<file path="config.mk">
export PLATFORM = asap7
export DESIGN_NAME = store_buffer_flat
export DESIGN_NICKNAME = d
export VERILOG_FILES = /design/src/rtl/mem_pkg.sv /design/src/rtl/store_buffer_if.sv /design/src/rtl/store_buffer_fwd.sv /design/src/rtl/store_buffer.sv /design/src/flat_wrapper.sv
export SDC_FILE = /design/constraint.sdc
export NUM_CORES = 1
export LEC_CHECK = 0
export BUFFER_PORTS_ARGS = -buffer_cell BUFx2_ASAP7_75t_R
export CORE_UTILIZATION = 40
export CORNER = WC
export DETAILED_ROUTE_END_ITERATION = 8
export PLACE_DENSITY = 0.67
export SYNTH_ARGS = -nofsm -noshare
export SYNTH_HDL_FRONTEND = slang
export SYNTH_SLANG_ARGS = --single-unit
</file>
<file path="constraint.sdc">
# times in ps, capacitances in fF
create_clock -name clk -period 1050 [get_ports clk]
set_input_delay 157.5 -clock clk [delete_from_list [all_inputs] [get_ports clk]]
set_output_delay 157.5 -clock clk [all_outputs]
set_load 0.5 [all_outputs]
</file>
<file path="src/rtl/mem_pkg.sv">
// Shared memory-access types: size encodings, lane payload and byte-enable helper.
package mem_pkg;

    localparam int unsigned DATA_W = 32;
    localparam int unsigned BE_W   = 4;

    typedef enum logic [1:0] {
        SZ_BYTE = 2'b00,
        SZ_HALF = 2'b01,
        SZ_WORD = 2'b10,
        SZ_RSVD = 2'b11
    } size_e;

    // One queued write in memory lane order
    typedef struct packed {
        logic [DATA_W-1:0] data;
        logic [BE_W-1:0]   be;
    } lane_wr_t;

    // Byte enables for an access; zero when misaligned or reserved size
    function automatic logic [BE_W-1:0] lane_be(input logic [1:0] size, input logic [1:0] lane);
        logic [BE_W-1:0] be;
        be = '0;
        case (size_e'(size))
            SZ_BYTE: be = 4'b0001 << lane;
            SZ_HALF: if (!lane[0]) be = 4'b0011 << lane;
            SZ_WORD: if (lane == 2'b00) be = 4'b1111;
            default: be = '0;
        endcase
        return be;
    endfunction

endpackage

</file>
<file path="src/rtl/store_buffer_if.sv">
// Store, load-check and memory-side signals of the store buffer.
interface store_buffer_if #(
    parameter int unsigned ADDR_W = 32
);
    logic              st_valid;
    logic [ADDR_W-1:0] st_addr;
    logic [31:0]       st_data;
    logic [1:0]        st_size;
    logic              st_ready;
    logic              st_misaligned;

    logic [ADDR_W-1:0] ld_addr;
    logic [1:0]        ld_size;
    logic              ld_hit;
    logic [31:0]       ld_data;
    logic              ld_stall;

    logic              mem_we;
    logic [ADDR_W-1:0] mem_addr;
    logic [31:0]       mem_wdata;
    logic [3:0]        mem_be;
    logic              mem_ready;
    logic              empty;

    // Processor and memory side
    modport master (
        output st_valid, st_addr, st_data, st_size, ld_addr, ld_size, mem_ready,
        input  st_ready, st_misaligned, ld_hit, ld_data, ld_stall,
               mem_we, mem_addr, mem_wdata, mem_be, empty
    );

    // Store buffer side
    modport slave (
        input  st_valid, st_addr, st_data, st_size, ld_addr, ld_size, mem_ready,
        output st_ready, st_misaligned, ld_hit, ld_data, ld_stall,
               mem_we, mem_addr, mem_wdata, mem_be, empty
    );
endinterface

</file>
<file path="src/rtl/store_buffer_fwd.sv">
// Youngest-match load forwarding over the queued entries, head to tail.
module store_buffer_fwd
    import mem_pkg::*;
#(
    parameter int unsigned DEPTH = 4,
    parameter int unsigned WA_W  = 30,
    parameter int unsigned PTR_W = 2,
    parameter int unsigned CNT_W = 3
) (
    input  logic [WA_W-1:0]  waddr_i [DEPTH],
    input  lane_wr_t         lane_i  [DEPTH],
    input  logic [PTR_W-1:0] head_i,
    input  logic [CNT_W-1:0] count_i,
    input  logic [WA_W-1:0]  ld_waddr_i,
    input  logic [3:0]       need_i,
    output logic             hit_o,
    output logic             stall_o,
    output logic [31:0]      data_o
);

    logic [3:0]       found;
    logic [3:0]       got;
    logic [31:0]      fwd;
    logic [31:0]      mask;
    logic [PTR_W-1:0] idx;

    // Walk oldest to youngest so later matches overwrite earlier ones
    always_comb begin
        found = '0;
        fwd   = '0;
        mask  = '0;
        idx   = head_i;
        for (int unsigned i = 0; i < DEPTH; i++) begin
            idx = head_i + PTR_W'(i);
            if ((CNT_W'(i) < count_i) && (waddr_i[idx] == ld_waddr_i)) begin
                for (int unsigned b = 0; b < 4; b++) begin
                    if (lane_i[idx].be[b]) begin
                        found[b]      = 1'b1;
                        fwd[8*b +: 8] = lane_i[idx].data[8*b +: 8];
                    end
                end
            end
        end
        for (int unsigned b = 0; b < 4; b++) begin
            mask[8*b +: 8] = {8{need_i[b]}};
        end
        got     = found & need_i;
        hit_o   = (need_i != 4'b0000) && (got == need_i);
        stall_o = (got != 4'b0000) && (got != need_i);
        data_o  = fwd & mask;
    end

endmodule

</file>
<file path="src/rtl/store_buffer.sv">
// Store buffer: converts stores to lane writes, queues them, drains to memory in order.
module store_buffer
    import mem_pkg::*;
#(
    parameter int unsigned DEPTH  = 4,
    parameter int unsigned ADDR_W = 32
) (
    input  logic          clk,
    input  logic          reset,
    store_buffer_if.slave sb
);

    localparam int unsigned PTR_W = $clog2(DEPTH);
    localparam int unsigned CNT_W = PTR_W + 1;
    localparam int unsigned WA_W  = ADDR_W - 2;

    logic [WA_W-1:0]  waddr_q [DEPTH];
    lane_wr_t         lane_q  [DEPTH];
    logic [PTR_W-1:0] head_q, head_d;
    logic [PTR_W-1:0] tail_q, tail_d;
    logic [CNT_W-1:0] count_q, count_d;

    logic [3:0]  st_be;
    logic [31:0] st_lanes;
    logic        st_bad;
    logic        full;
    logic        empty_w;
    logic        enq;
    logic        deq;
    logic [3:0]  ld_need;

    // Store conversion into lane-positioned data and byte enables
    always_comb begin
        st_be  = lane_be(sb.st_size, sb.st_addr[1:0]);
        st_bad = (st_be == 4'b0000);
        case (size_e'(sb.st_size))
            SZ_BYTE: st_lanes = {4{sb.st_data[7:0]}};
            SZ_HALF: st_lanes = {2{sb.st_data[15:0]}};
            default: st_lanes = sb.st_data;
        endcase
    end

    assign full    = (count_q == CNT_W'(DEPTH));
    assign empty_w = (count_q == '0);
    assign enq     = sb.st_valid & ~full & ~st_bad;
    assign deq     = ~empty_w & sb.mem_ready;

    // Pointer and occupancy next state
    always_comb begin
        head_d  = head_q;
        tail_d  = tail_q;
        count_d = count_q;
        if (deq) head_d = head_q + PTR_W'(1);
        if (enq) tail_d = tail_q + PTR_W'(1);
        if (enq && !deq) begin
            count_d = count_q + CNT_W'(1);
        end else if (!enq && deq) begin
            count_d = count_q - CNT_W'(1);
        end
    end

    // Pointer and occupancy registers
    always_ff @(posedge clk) begin
        if (reset) begin
            head_q  <= '0;
            tail_q  <= '0;
            count_q <= '0;
        end else begin
            head_q  <= head_d;
            tail_q  <= tail_d;
            count_q <= count_d;
        end
    end

    // Entry storage; only slots between head and tail are ever read
    always_ff @(posedge clk) begin
        if (!reset && enq) begin
            waddr_q[tail_q] <= sb.st_addr[ADDR_W-1:2];
            lane_q[tail_q]  <= '{data: st_lanes, be: st_be};
        end
    end

    assign sb.st_ready     = ~full;
    assign sb.st_misaligned = sb.st_valid & st_bad;
    assign sb.empty        = empty_w;
    assign sb.mem_we       = ~empty_w;
    assign sb.mem_addr     = empty_w ? '0 : {waddr_q[head_q], 2'b00};
    assign sb.mem_wdata    = empty_w ? '0 : lane_q[head_q].data;
    assign sb.mem_be       = empty_w ? '0 : lane_q[head_q].be;

    assign ld_need = lane_be(sb.ld_size, sb.ld_addr[1:0]);

    store_buffer_fwd #(
        .DEPTH (DEPTH),
        .WA_W  (WA_W),
        .PTR_W (PTR_W),
        .CNT_W (CNT_W)
    ) u_fwd (
        .waddr_i    (waddr_q),
        .lane_i     (lane_q),
        .head_i     (head_q),
        .count_i    (count_q),
        .ld_waddr_i (sb.ld_addr[ADDR_W-1:2]),
        .need_i     (ld_need),
        .hit_o      (sb.ld_hit),
        .stall_o    (sb.ld_stall),
        .data_o     (sb.ld_data)
    );

endmodule

</file>
<file path="src/flat_wrapper.sv">
// flat-port wrapper written by rule: the top's interface ports become plain ports
module store_buffer_flat import mem_pkg::*;
#(
    parameter int unsigned DEPTH  = 4,
    parameter int unsigned ADDR_W = 32
)
  (clk, reset, sb_st_valid, sb_st_addr, sb_st_data, sb_st_size, sb_ld_addr, sb_ld_size, sb_mem_ready, sb_st_ready, sb_st_misaligned, sb_ld_hit, sb_ld_data, sb_ld_stall, sb_mem_we, sb_mem_addr, sb_mem_wdata, sb_mem_be, sb_empty);
  store_buffer_if #(.ADDR_W(ADDR_W)) sb_i ();
  input  logic clk;
  input  logic reset;
  input wire logic [$bits(sb_i.st_valid)-1:0] sb_st_valid;
  input wire logic [$bits(sb_i.st_addr)-1:0] sb_st_addr;
  input wire logic [$bits(sb_i.st_data)-1:0] sb_st_data;
  input wire logic [$bits(sb_i.st_size)-1:0] sb_st_size;
  input wire logic [$bits(sb_i.ld_addr)-1:0] sb_ld_addr;
  input wire logic [$bits(sb_i.ld_size)-1:0] sb_ld_size;
  input wire logic [$bits(sb_i.mem_ready)-1:0] sb_mem_ready;
  output wire logic [$bits(sb_i.st_ready)-1:0] sb_st_ready;
  output wire logic [$bits(sb_i.st_misaligned)-1:0] sb_st_misaligned;
  output wire logic [$bits(sb_i.ld_hit)-1:0] sb_ld_hit;
  output wire logic [$bits(sb_i.ld_data)-1:0] sb_ld_data;
  output wire logic [$bits(sb_i.ld_stall)-1:0] sb_ld_stall;
  output wire logic [$bits(sb_i.mem_we)-1:0] sb_mem_we;
  output wire logic [$bits(sb_i.mem_addr)-1:0] sb_mem_addr;
  output wire logic [$bits(sb_i.mem_wdata)-1:0] sb_mem_wdata;
  output wire logic [$bits(sb_i.mem_be)-1:0] sb_mem_be;
  output wire logic [$bits(sb_i.empty)-1:0] sb_empty;
  assign sb_i.st_valid = sb_st_valid;
  assign sb_i.st_addr = sb_st_addr;
  assign sb_i.st_data = sb_st_data;
  assign sb_i.st_size = sb_st_size;
  assign sb_i.ld_addr = sb_ld_addr;
  assign sb_i.ld_size = sb_ld_size;
  assign sb_i.mem_ready = sb_mem_ready;
  assign sb_st_ready = sb_i.st_ready;
  assign sb_st_misaligned = sb_i.st_misaligned;
  assign sb_ld_hit = sb_i.ld_hit;
  assign sb_ld_data = sb_i.ld_data;
  assign sb_ld_stall = sb_i.ld_stall;
  assign sb_mem_we = sb_i.mem_we;
  assign sb_mem_addr = sb_i.mem_addr;
  assign sb_mem_wdata = sb_i.mem_wdata;
  assign sb_mem_be = sb_i.mem_be;
  assign sb_empty = sb_i.empty;
  store_buffer #(.DEPTH(DEPTH), .ADDR_W(ADDR_W)) u_core (.clk(clk), .reset(reset), .sb(sb_i));
endmodule
</file>
Word-level counts from Yosys, hierarchy flattened

Index checks and enable logic that the tools add are counted.

Input port bits: 104
Bits in registers: 271
Output and inout bits: 106
Word-level logic and storage cells: 164

Order comparisons: 10
Shift-type cells: 4
Muxes and demuxes: 82
Equality and inequality tests: 11
Bitwise gates (word level): 14
$add $sub $neg: 6
Reductions and logical operators: 22

Operator list:

| operator                                           | number |
|---|---|
| 2-to-1 mux 36 bit                                  | 9 |
| binary-select mux 36 bit (select 2 bit)            | 4 |
| 2-to-1 mux 30 bit                                  | 9 |
| binary-select mux 30 bit (select 2 bit)            | 4 |
| 2-to-1 mux 32 bit                                  | 6 |
| bitwise mux 144 bit                                | 1 |
| 2-to-1 mux 8 bit                                   | 16 |
| bitwise mux 120 bit                                | 1 |
| equality test 30 bit                               | 4 |
| demux 36 bit (select 2 bit)                        | 1 |
| one-hot mux 32 bit (2 select lines)                | 1 |
| demux 30 bit (select 2 bit)                        | 1 |
| 2-to-1 mux 4 bit                                   | 9 |
| bitwise AND 32 bit                                 | 1 |
| one-hot mux 4 bit (3 select lines)                 | 2 |
| 2-to-1 mux 1 bit                                   | 16 |
| >= comparator 3 bit (second input constant)        | 5 |
| NOT 2 -> 3 bit                                     | 5 |
| logical AND 1 bit                                  | 10 |
| logical NOT 2 bit                                  | 4 |
| nonzero test 4 bit                                 | 2 |
| << shifter 1 x 2 -> 4 bit (first input constant)   | 2 |
| << shifter 2 x 2 -> 4 bit (first input constant)   | 2 |
| < comparator 1 x 3 -> 1 bit (first input constant) | 2 |
| 19 further kinds                                   | 32 |

Logic depth before layout (Yosys ltp)

Gate-level depths: netlist of the first run.

Word-level depth: 16
Depth in mapped cells: 16
Mapped depth without buffers: 10

Modules after synthesis

A second synthesis of the first run with hierarchy kept.

Cells, all modules: 3482
Area total of the unflattened synthesis: 373.306 µm²

By module, submodules not included:

| module           | times used | cells an instance | area an instance (µm²) | seq. area each (µm²) |
|---|---|---|---|---|
| store_buffer     | 1          | 1665              | 195.401                | 79.024 |
| store_buffer_fwd | 1          | 1817              | 177.905                | 0.000 |

Worst setup path before layout of the first run

No wires, ideal clock.

Path kind: input -> output
From: input port sb_ld_addr[18]
To: output port sb_ld_hit
Data arrival time: 711.6 ps
Required time: 892.5 ps
Slack: 180.9 ps
Stages on the path: 12
Buffers on the path: 2
Path through: BUFx2 INVx1 AND2x2 AO221x1 OR5x1 OR4x1 OR4x1 BUFx2 OR2x2 AND5x1 AOI211x1 AND2x2

Longest elaborated chain between the ends: 12
Elaborated cells on any way between the ends: 27
Those cells by class: eq/ne (5); mux (16); bitwise (1); reduce/logical (5)

Ends and longest elaborated chain:

| item                    | line                   | source |
|---|---|---|
| from (decl)             | flat_wrapper.sv:15     | `input wire logic [$bits(sb_i.ld_addr)-1:0] sb_ld_addr;` |
| equality test 30 bit    | store_buffer_fwd.sv:35 | `if ((CNT_W'(i) < count_i) && (waddr_i[idx] == ld_waddr_i)) begin` |
| logical AND 1 bit       | store_buffer_fwd.sv:35 |  |
| 2-to-1 mux 4 bit        | store_buffer_fwd.sv:35 |  |
| 2-to-1 mux 1 bit        | store_buffer_fwd.sv:37 | `if (lane_i[idx].be[b]) begin` |
| 2-to-1 mux 4 bit        | store_buffer_fwd.sv:35 |  |
| 2-to-1 mux 1 bit        | store_buffer_fwd.sv:37 |  |
| 2-to-1 mux 4 bit        | store_buffer_fwd.sv:35 |  |
| 2-to-1 mux 1 bit        | store_buffer_fwd.sv:37 |  |
| 2-to-1 mux 4 bit (*)    | store_buffer_fwd.sv:35 |  |
| bitwise AND 4 bit (*)   | store_buffer_fwd.sv:47 | `got = found & need_i;` |
| equality test 4 bit (*) | store_buffer_fwd.sv:48 | `hit_o = (need_i != 4'b0000) && (got == need_i);` |
| logical AND 1 bit (*)   | store_buffer_fwd.sv:48 |  |
| to (decl)               | flat_wrapper.sv:20     | `output wire logic [$bits(sb_i.ld_hit)-1:0] sb_ld_hit;` |

Mark *: on every way between the ends. The rest lies on a longest branch, timed or not.

Worst setup path in the final report of the first run

From: register u_core.head_q[0]
To: output port sb_ld_stall

Longest elaborated chain between the ends: 16
Elaborated cells on any way between the ends: 63
Those cells by class: add/sub (3); eq/ne (5); mux (44); bitwise (5); reduce/logical (6)

Ends and longest elaborated chain:

| item                                                          | line                   | source |
|---|---|---|
| from (decl)                                                   | store_buffer.sv:19     | `logic [PTR_W-1:0] head_q, head_d;` |
| from (signal assigned)                                        | store_buffer.sv:65     | `head_q <= '0;` |
| from (signal assigned)                                        | store_buffer.sv:69     | `head_q <= head_d;` |
| branches (longest 12 deep; another with adder 2 x 1 -> 2 bit) | --                     |  |
| 2-to-1 mux 4 bit (*)                                          | store_buffer_fwd.sv:35 |  |
| bitwise AND 4 bit (*)                                         | store_buffer_fwd.sv:47 |  |
| != test 4 bit or nonzero test 4 bit (tied branches)           | store_buffer_fwd.sv:49 | `stall_o = (got != 4'b0000) && (got != need_i);` |
| logical AND 1 bit (*)                                         | store_buffer_fwd.sv:49 |  |
| to (decl)                                                     | flat_wrapper.sv:22     | `output wire logic [$bits(sb_i.ld_stall)-1:0] sb_ld_stall;` |

Mark *: on every way between the ends. The select of a mux whose other input is x is not followed.

==> impl_results.md, run 1 <==
- Run status: finished with violations
- Violated checks: negative setup slack
- Clk pin slew, worst setup/hold paths: 25 ps
- Worst path bufs/invs: 3
- Final instance area: 365 um2
- Endpoints failing setup: 34
- Hold buffers post-CTS: 0
- Worst Hold Launch: reset
- Avg Cell Area, Syn: 0.114 um2
- Worst Reg2Reg Path Length in Cells: 9
- Worst EP arrival: 973 ps
- Final TNS setup: -2060 ps
- FF-to-FF End: u_core.waddr_q[13]$_DFFE_PP_
- Final Wtd Congestion: 0.643
- Static leakage: 5040 nW
- Final ANT Viol Nets: 0
- Total Routing Usage GR: 0.113
- Die H: 30.9 um
- Peak supply drop: 2290 uV
- Sw frac: 0.387
- RSZ-0062 raised after global routing: yes
- PnR worst setup slack: -80.5 ps
- Final #Nets: 3,179
- Die Wd: 30.9 um
- Sequential share of the synthesized area: 0.236
- CP max stage delay: 136 ps
- R2r setup slk: 374 ps
- Worst R2R Start: u_core.count_q[0]$_SDFFE_PP0P_
- Critical Path Source Type: register
- Num CTS Buffers: 18
- WL/cell: 2.88 um
- Async S/R FF share, synth: 0
- Synth Cell Area: 335 um2
- Grt ovf: 0
- Yosys cell types: 41
- Setup crit end kind: primary output
- Slowest-stage cell, CP: DFFHQNx3
- Drt pass-1 iters: 5
- CTS tree: done
- Switching Power: 0.546 mW
- Core ar.: 827 um2
- Critical Path Fanout Max: 10
- TritonCTS Sinks: 271
- Clk_skew: 11.8 ps
- Layout overhead on the synthesized area: 8.88%
- Hold Path Stages: 2
- Ant. Diodes: 0
- Iter 0 DRT Violations: 631
- DP Area: 347 um2
- Crit path max-delay family: simple AND/OR/NAND/NOR gates
- Routed wire length: 9660 um
- Vias: 27,500
- Residual DRC: 0
- Post-Synthesis Cells: 2,950
- Combinational share of power: 0.589
- Clk root buf: BUFx8
- Int Pwr: 0.861 mW
- CP cell instances: BUFx6f > BUFx12f > AND2x2 > AO21x1 > AO32x1 > OR5x1 > OR5x1 > OR4x2 > OR4x2 > AND4x1 > OA222x2 > OAI22x1 > BUFx2
- Hold EP: u_core.count_q[0]$_SDFFE_PP0P_
- # rows: 106
- Max Freq: 0.885 GHz
- Crit share post-route: 1.08
- Top cells by count, synth: 387 x AO21x1, 314 x AND2x2, 271 x DFFHQNx1, 249 x NAND2x1, 243 x OA21x2
- Largest cells by area after synthesis: DFFHQNx1 24%, AO21x1 10%, AND2x2 8.2%
- Final max-slew violation count: 0
- Clock network power share: 0.142
- YS warnings: 1
- Part of the power in registers: 0.270
- Overall die area: 958 um2
- Final min period: 1131 ps
- IO Port Bufs: 207
- Kind of critical path: reg -> out
- Vias in the first global route: 23,000
- MaxCap Viol Count: 0
- Worst-case clock buffer depth: 3
- WP data required: 893 ps
- Tightest Hold Check Type: in -> reg
- IO Pins: 210
- Max_slew headroom: 0.00171
- Htree depth: 1
- DRT M2 WL: 3620 um
- Placed wire-length estimate: 6950 um
- Pwr Density: 3870 nW/um2
- Largest net degree at the start of global routing: 104
- Yosys reg bits: 271
- Core Util, Final: 0.441
- Share of cells above drive strength 1: 0.426
- Final count of hold timing violations: 0
- Main synth FF type: DFFHQNx1
- Routed length on M4: 1100 um
- Initial core utilization: 0.405
- Post-synth top area share: 0.236
- M3 routed WL: 4630 um
- Worst-Margin Slew: 319 ps
- Clk Latency, worst-skew pair: 131 ps
- Most common cell in the netlist: AO21x1
- Vias per inst: 8.21
- First-pass GRT wire length: 13,600 um
- Cell accounting for the most synthesized area: DFFHQNx1
## how the worst max path moves through the flow
stage               cells after the start  slack (ps)                          start             end
finish                                 13         -81  u_core.head_q[0]$_SDFFE_PP0P_     sb_ld_stall
global route                           14         -90  u_core.head_q[0]$_SDFFE_PP0P_  sb_ld_data[26]
CTS                                    14         -67  u_core.head_q[0]$_SDFFE_PP0P_     sb_ld_stall
detailed placement                     14          42  u_core.head_q[0]$_SDFFE_PP0P_   sb_ld_data[2]
global placement                       14          48  u_core.head_q[0]$_SDFFE_PP0P_   sb_ld_data[2]
floorplan                              12         181                 sb_ld_addr[18]       sb_ld_hit
## layout make-up
type / instances / area (um2)
Fill cell: 4414 / 462
Timing Repair Buffer: 341 / 31.2
Multi-Input combinational cell: 2241 / 230
Clock buffer: 23 / 6.42
Timing Repair inverter: 4 / 0.481
Clock inverter: 9 / 1.24
Sequential cell: 271 / 79.1
Inverter: 196 / 9.05
Tap cell: 266 / 7.76
Tie cell: 2 / 0.0875
## placed cells by master, fill, tap and decap left out, types with 23 or more instances in the layout
| cell type | count |
|---|---|
| AO21x1 | 375 |
| AND2x2 | 311 |
| DFFHQNx1 | 269 |
| NAND2x1 | 248 |
| OA21x2 | 243 |
| BUFx2 | 237 |
| NOR2x1 | 232 |
| INVx1 | 193 |
| OA211x2 | 147 |
| AOI21x1 | 119 |
| OR2x2 | 86 |
| OR3x1 | 64 |
| XNOR2x2 | 55 |
| OR4x1 | 51 |
| OAI21x1 | 45 |
| BUFx3 | 39 |
| BUFx6f | 37 |
| AOI211x1 | 36 |
| AND3x1 | 27 |
| AO22x1 | 23 |
## power by group through the flow
stage	Combinational [mW]	Sequential (mW)	Clock, mW
finish	0.831	0.381	0.200
global route	0.864	0.385	0.208
CTS	0.797	0.380	0.201
detailed placement	0.786	0.388	0
global placement	0.783	0.388	0
floorplan	0.664	0.381	0
## per-layer routing
metal,GRT usage,share of wire,vias up
M1,-,-,10400
M2,0.269,0.37,15100
M3,0.229,0.48,1825
M4,0.0261,0.11,259
M5,0.0246,0.033,4
M6,0,0.00021,0
M7,0,0,-
## registers in the layout, indices dropped and copies added (netlist names)
register / count
u_core.lane_q: 144
u_core.waddr_q: 120
u_core.count_q: 3
u_core.head_q: 2
u_core.tail_q: 2
## timing repair
| action | in CTS | in global routing |
|---|---|---|
| gates cloned | 2 | 15 |
| pin swaps | 3 | 18 |
| setup buffers | 10 | 36 |
| setup endpoints to repair | 34 | 34 |
| resized for setup | 56 | 90 |
## cells by family after synthesis
family / synth area share
AO/OA/AOI/OAI: 0.363
AND/OR/NAND/NOR: 0.284
buffers and inverters: 0.0812
flip-flops: 0.236
XOR/XNOR: 0.0359
other: 0.000130
## per-stage QoR
stage | power (mW) | hold slack [ps] | instances | setup slack, ps
final | 1.41 | 59.9 | 3353 | -80.5
after global routing | 1.46 | 54.0 | 3353 | -89.6
after CTS | 1.38 | 52.7 | 3302 | -66.8
after detailed placement | 1.17 | 87.2 | 3258 | 42.1
after global placement | 1.17 | 86.3 | 3258 | 47.9
after floorplan | 1.05 | 83.8 | 2951 | 181
No activity file was read; power rests on OpenSTA's default activity.
==> run 2, diff against run 1 <==
--- a/config.mk
+++ b/config.mk
@@ -5,11 +5,12 @@
 export SDC_FILE = /design/constraint.sdc
 export NUM_CORES = 1
 export LEC_CHECK = 0
-export BUFFER_PORTS_ARGS = -buffer_cell BUFx2_ASAP7_75t_R
+export ABC_AREA = 1
 export CORE_UTILIZATION = 40
 export CORNER = WC
 export DETAILED_ROUTE_END_ITERATION = 8
-export PLACE_DENSITY = 0.67
+export DONT_BUFFER_PORTS = 1
+export PLACE_DENSITY = 0.65
 export SYNTH_ARGS = -nofsm -noshare
 export SYNTH_HDL_FRONTEND = slang
 export SYNTH_SLANG_ARGS = --single-unit
==> impl_results.md, run 2 <==
- Async S/R FF share, synth: 0 (unchanged)
- Slowest-stage cell, CP: DFFHQNx3 (unchanged)
- PnR worst setup slack: 17.2 ps (was -80.5 ps)
- Final hold slack: 31.3 ps (was 59.9 ps)
- Largest register by flop count: u_core.lane_q (unchanged)
- Placed wire-length estimate: 7170 um (was 6950 um)
- IO Pins: 210 (unchanged)
- IO Port Bufs: 0 (was 207)
- Part of the power in registers: 0.265 (was 0.270)
- Largest registers: u_core.lane_q: 144 flops, u_core.waddr_q: 120 flops, u_core.count_q: 3 flops (unchanged)
- Setup crit end kind: primary output (unchanged)
- WL/cell: 2.56 um (was 2.88 um)
- Final TNS setup: 0 ps (was -2060 ps)
- CP cell instances: BUFx12f > BUFx12f > NAND2x1 > NAND2x1 > NAND2x1 > AOI21x1 > NOR2x1 > NOR2x1 > NAND2x1 > NOR2x1 > NAND2x2 > NOR2x2 > NAND2x2 > BUFx4f > OA21x2 > AOI21x1 (was BUFx6f > BUFx12f > AND2x2 > AO21x1 > AO32x1 > OR5x1 > OR5x1 > OR4x2 > OR4x2 > AND4x1 > OA222x2 > OAI22x1 > BUFx2)
- Post-synth top area share: 0.207 (was 0.236)
- M3 routed WL: 4320 um (was 4630 um)
- Final max-slew violation count: 0 (unchanged)
- Pwr Total: 1.72 mW (was 1.41 mW)
- Avg Cell Area, Syn: 0.107 um2 (was 0.114 um2)
- WP data required: 893 ps (about the same)
- Layout Cells excl Fill: 3,717 (was 3,353)
- Final Wtd Congestion: 0.607 (was 0.643)
- Final min period: 1033 ps (was 1131 ps)
- Combinational share of power: 0.614 (was 0.589)
- Clk Latency, worst-skew pair: 131 ps (about the same)
- Final ANT Viol Nets: 0 (unchanged)
- Filler cell count: 4,873 (was 4,414)
- Most frequent cells in the layout: 846 x NOR2x1, 504 x AO21x1, 462 x NAND2x1 (was 375 x AO21x1, 311 x AND2x2, 269 x DFFHQNx1)
- Most used cell, CP: NAND2x1
- Pwr Density: 4430 nW/um2 (was 3870 nW/um2)
- Critical Path Source Type: register (unchanged)
- Top cells by count, synth: 850 x NOR2x1, 504 x AO21x1, 479 x NAND2x1, 300 x OAI21x1, 271 x DFFHQNx1 (was 387 x AO21x1, 314 x AND2x2, 271 x DFFHQNx1, 249 x NAND2x1, 243 x OA21x2)
- Peak supply drop: 1920 uV (was 2290 uV)
- Worst R2R Start: u_core.count_q[0]$_SDFFE_PP0P_ (unchanged)
- Worst EP arrival: 875 ps (was 973 ps)
- Largest cells by area after synthesis: DFFHQNx1 21%, NOR2x1 20%, AO21x1 12% (was DFFHQNx1 24%, AO21x1 10%, AND2x2 8.2%)
- Critical Path Fanout Max: 43 (was 10)
- Core ar.: 939 um2 (was 827 um2)
- Share of cells above drive strength 1: 0.132 (was 0.426)
- Placed Cells incl. Taps: 3,654 (was 3,258)
- Max_slew headroom: 0.0693 (was 0.00171)
- # rows: 113 (was 106)
- Tightest Hold Check Type: in -> reg (unchanged)
- Ant. Diodes: 0 (unchanged)
- MaxCap Viol Count: 0 (unchanged)
- Main synth FF type: DFFHQNx1 (unchanged)
- Kind of critical path: reg -> out (unchanged)
- Residual DRC: 0 (unchanged)
- RSZ-0062 raised after global routing: yes (unchanged)
- DP Area: 375 um2 (was 347 um2)
- Largest register FFs: 144 (unchanged)
- Most common cell in the netlist: NOR2x1 (was AO21x1)
- Switching Power: 0.796 mW (was 0.546 mW)
- Sw frac: 0.462 (was 0.387)
- Vias: 28,100 (was 27,500)
- Final #Nets: 3,527 (was 3,179)
- Hold buffers post-CTS: 0 (unchanged)
- Routed length on M4: 1160 um (was 1100 um)
- CP max stage delay: 135 ps (was 136 ps)
- Static leakage: 4450 nW (was 5040 nW)
- First-pass GRT wire length: 14,000 um (was 13,600 um)
- Iter 0 DRT Violations: 529 (was 631)
- Worst-case clock buffer depth: 3 (unchanged)
- Num CTS Buffers: 19 (was 18)
- TritonCTS Sinks: 271 (unchanged)
- Yosys reg bits: 271 (unchanged)
- Initial core utilization: 0.406 (was 0.405)
- Int Pwr: 0.922 mW (was 0.861 mW)
- Crit share post-route: 0.984 (was 1.08)
- Vias per inst: 7.57 (was 8.21)
- Run status: finished, final reports clean (was finished with violations)
- DRT M2 WL: 3680 um (was 3620 um)
- YS warnings: 1 (unchanged)
- Yosys cell types: 32 (was 41)
- Routed wire length: 9510 um (was 9660 um)
- Total Routing Usage GR: 0.103 (was 0.113)
- Worst Reg2Reg Path Length in Cells: 7 (was 9)
- Layout overhead on the synthesized area: 2.20% (was 8.88%)
- Vias in the first global route: 24,200 (was 23,000)
- Drt pass-1 iters: 6 (was 5)
- Core Util, Final: 0.415 (was 0.441)
- Max Freq: 0.968 GHz (was 0.885 GHz)
- Worst Hold Launch: sb_st_data[1] (was reset)
- Clk_skew: 11.8 ps (about the same)
- Die H: 32.9 um (was 30.9 um)
- Clock network power share: 0.121 (was 0.142)
- Endpoints failing setup: 0 (was 34)
- Htree depth: 1 (unchanged)
- Overall die area: 1080 um2 (was 958 um2)
- Place WS: 67.3 ps (was 42.1 ps)
- Grt ovf: 0 (unchanged)
- Largest net degree at the start of global routing: 85 (was 104)
- CTS tree: done (unchanged)
- Hold Path Stages: 1 (was 2)
- Final count of hold timing violations: 0 (unchanged)
- Clk pin slew, worst setup/hold paths: 23 ps (was 25 ps)
- Die Wd: 32.9 um (was 30.9 um)
- Cell accounting for the most synthesized area: DFFHQNx1 (unchanged)
- Critical path origin: u_core.head_q[0]$_SDFFE_PP0P_ (unchanged)
- Worst-Margin Slew: 298 ps (was 319 ps)
- Final instance area: 389 um2 (was 365 um2)
- Clk root buf: BUFx8 (unchanged)
- Synth Cell Area: 381 um2 (was 335 um2)
- Commonest non-fill, non-tap cell in the layout: NOR2x1 (was AO21x1)
- Sequential share of the synthesized area: 0.207 (was 0.236)
- Post-Synthesis Cells: 3,560 (was 2,950)
run 2: cell types whose count changed after synthesis, sizes merged, moves of 54 or more:
cell	previous run	this run
NAND2	249	493
OA21	243	84
OR2	86	14
OR4	55	0
OR3	64	3
AO21	388	504
AOI21	119	212
OAI21	45	300
XNOR2	55	1
AND2	314	162
NOR2	235	852
OA211	147	1
run 2: timing repair:
item	CTS	global route
endpoints found under the hold margin	0	0
resized for setup	57	58
cloned	3	2
endpoints found under the setup margin	34	34
setup buffers	8	18
pin swaps	5	12
run 2: cell type report:
cell class | count | area, um2 | share of cell area
clock buffer | 28 | 7.26 | 0.0187
clock inverter | 4 | 0.452 | 0.00116
inverter | 231 | 10.4 | 0.0268
multi-input combinational | 2795 | 271 | 0.697
sequential | 271 | 79.1 | 0.203
tap | 283 | 8.25 | 0.0212
tie | 2 | 0.0875 | 0.000225
timing repair buffer | 102 | 12.2 | 0.0312
timing repair inverter | 1 | 0.146 | 0.000375
run 2: cells by family (layout without fill, tap and decap cells):
logic type,count (synthesis),in the layout,synth area share
simple gates,1634,1634,0.387
compound gates,1150,1150,0.317
buf+inv,494,366,0.0838
flops,271,271,0.207
xor+xnor,10,11,0.00421
other cells,1,2,0.000115
run 2: final timing paths:
path                                        end  slack [ps]
hold reg to reg   u_core.tail_q[1]$_SDFFE_PP0P_         107
hold / removal       u_core.lane_q[5]$_DFFE_PP_          31
setup reg to reg   u_core.waddr_q[97]$_DFFE_PP_         429
setup / recovery                  sb_ld_data[8]          17
run 2: power groups by stage:
stage	registers [mW]	clock network, mW	logic (mW)
floorplan	0.449	0	0.951
global placement	0.462	0	1.02
detailed placement	0.462	0	1.03
CTS	0.455	0.211	1.05
global route	0.462	0.219	1.11
finish	0.456	0.209	1.06
run 2: worst max-delay path: cells and delay by family (launching register included):
family	cells	cell delay [ps]
buffers and inverters	3	140
AOI/OAI and AO/OA	3	90
and+or+nand+nor	10	332
DFF	1	135
run 2: per-layer routing:
layer / vias up / GRT usage / share of wire
M1: 11200 / - / -
M2: 15300 / 0.245 / 0.39
M3: 1419 / 0.196 / 0.45
M4: 199 / 0.0380 / 0.12
M5: 0 / 0.0236 / 0.037
M6: 0 / 0 / 0
M7: - / 0 / 0
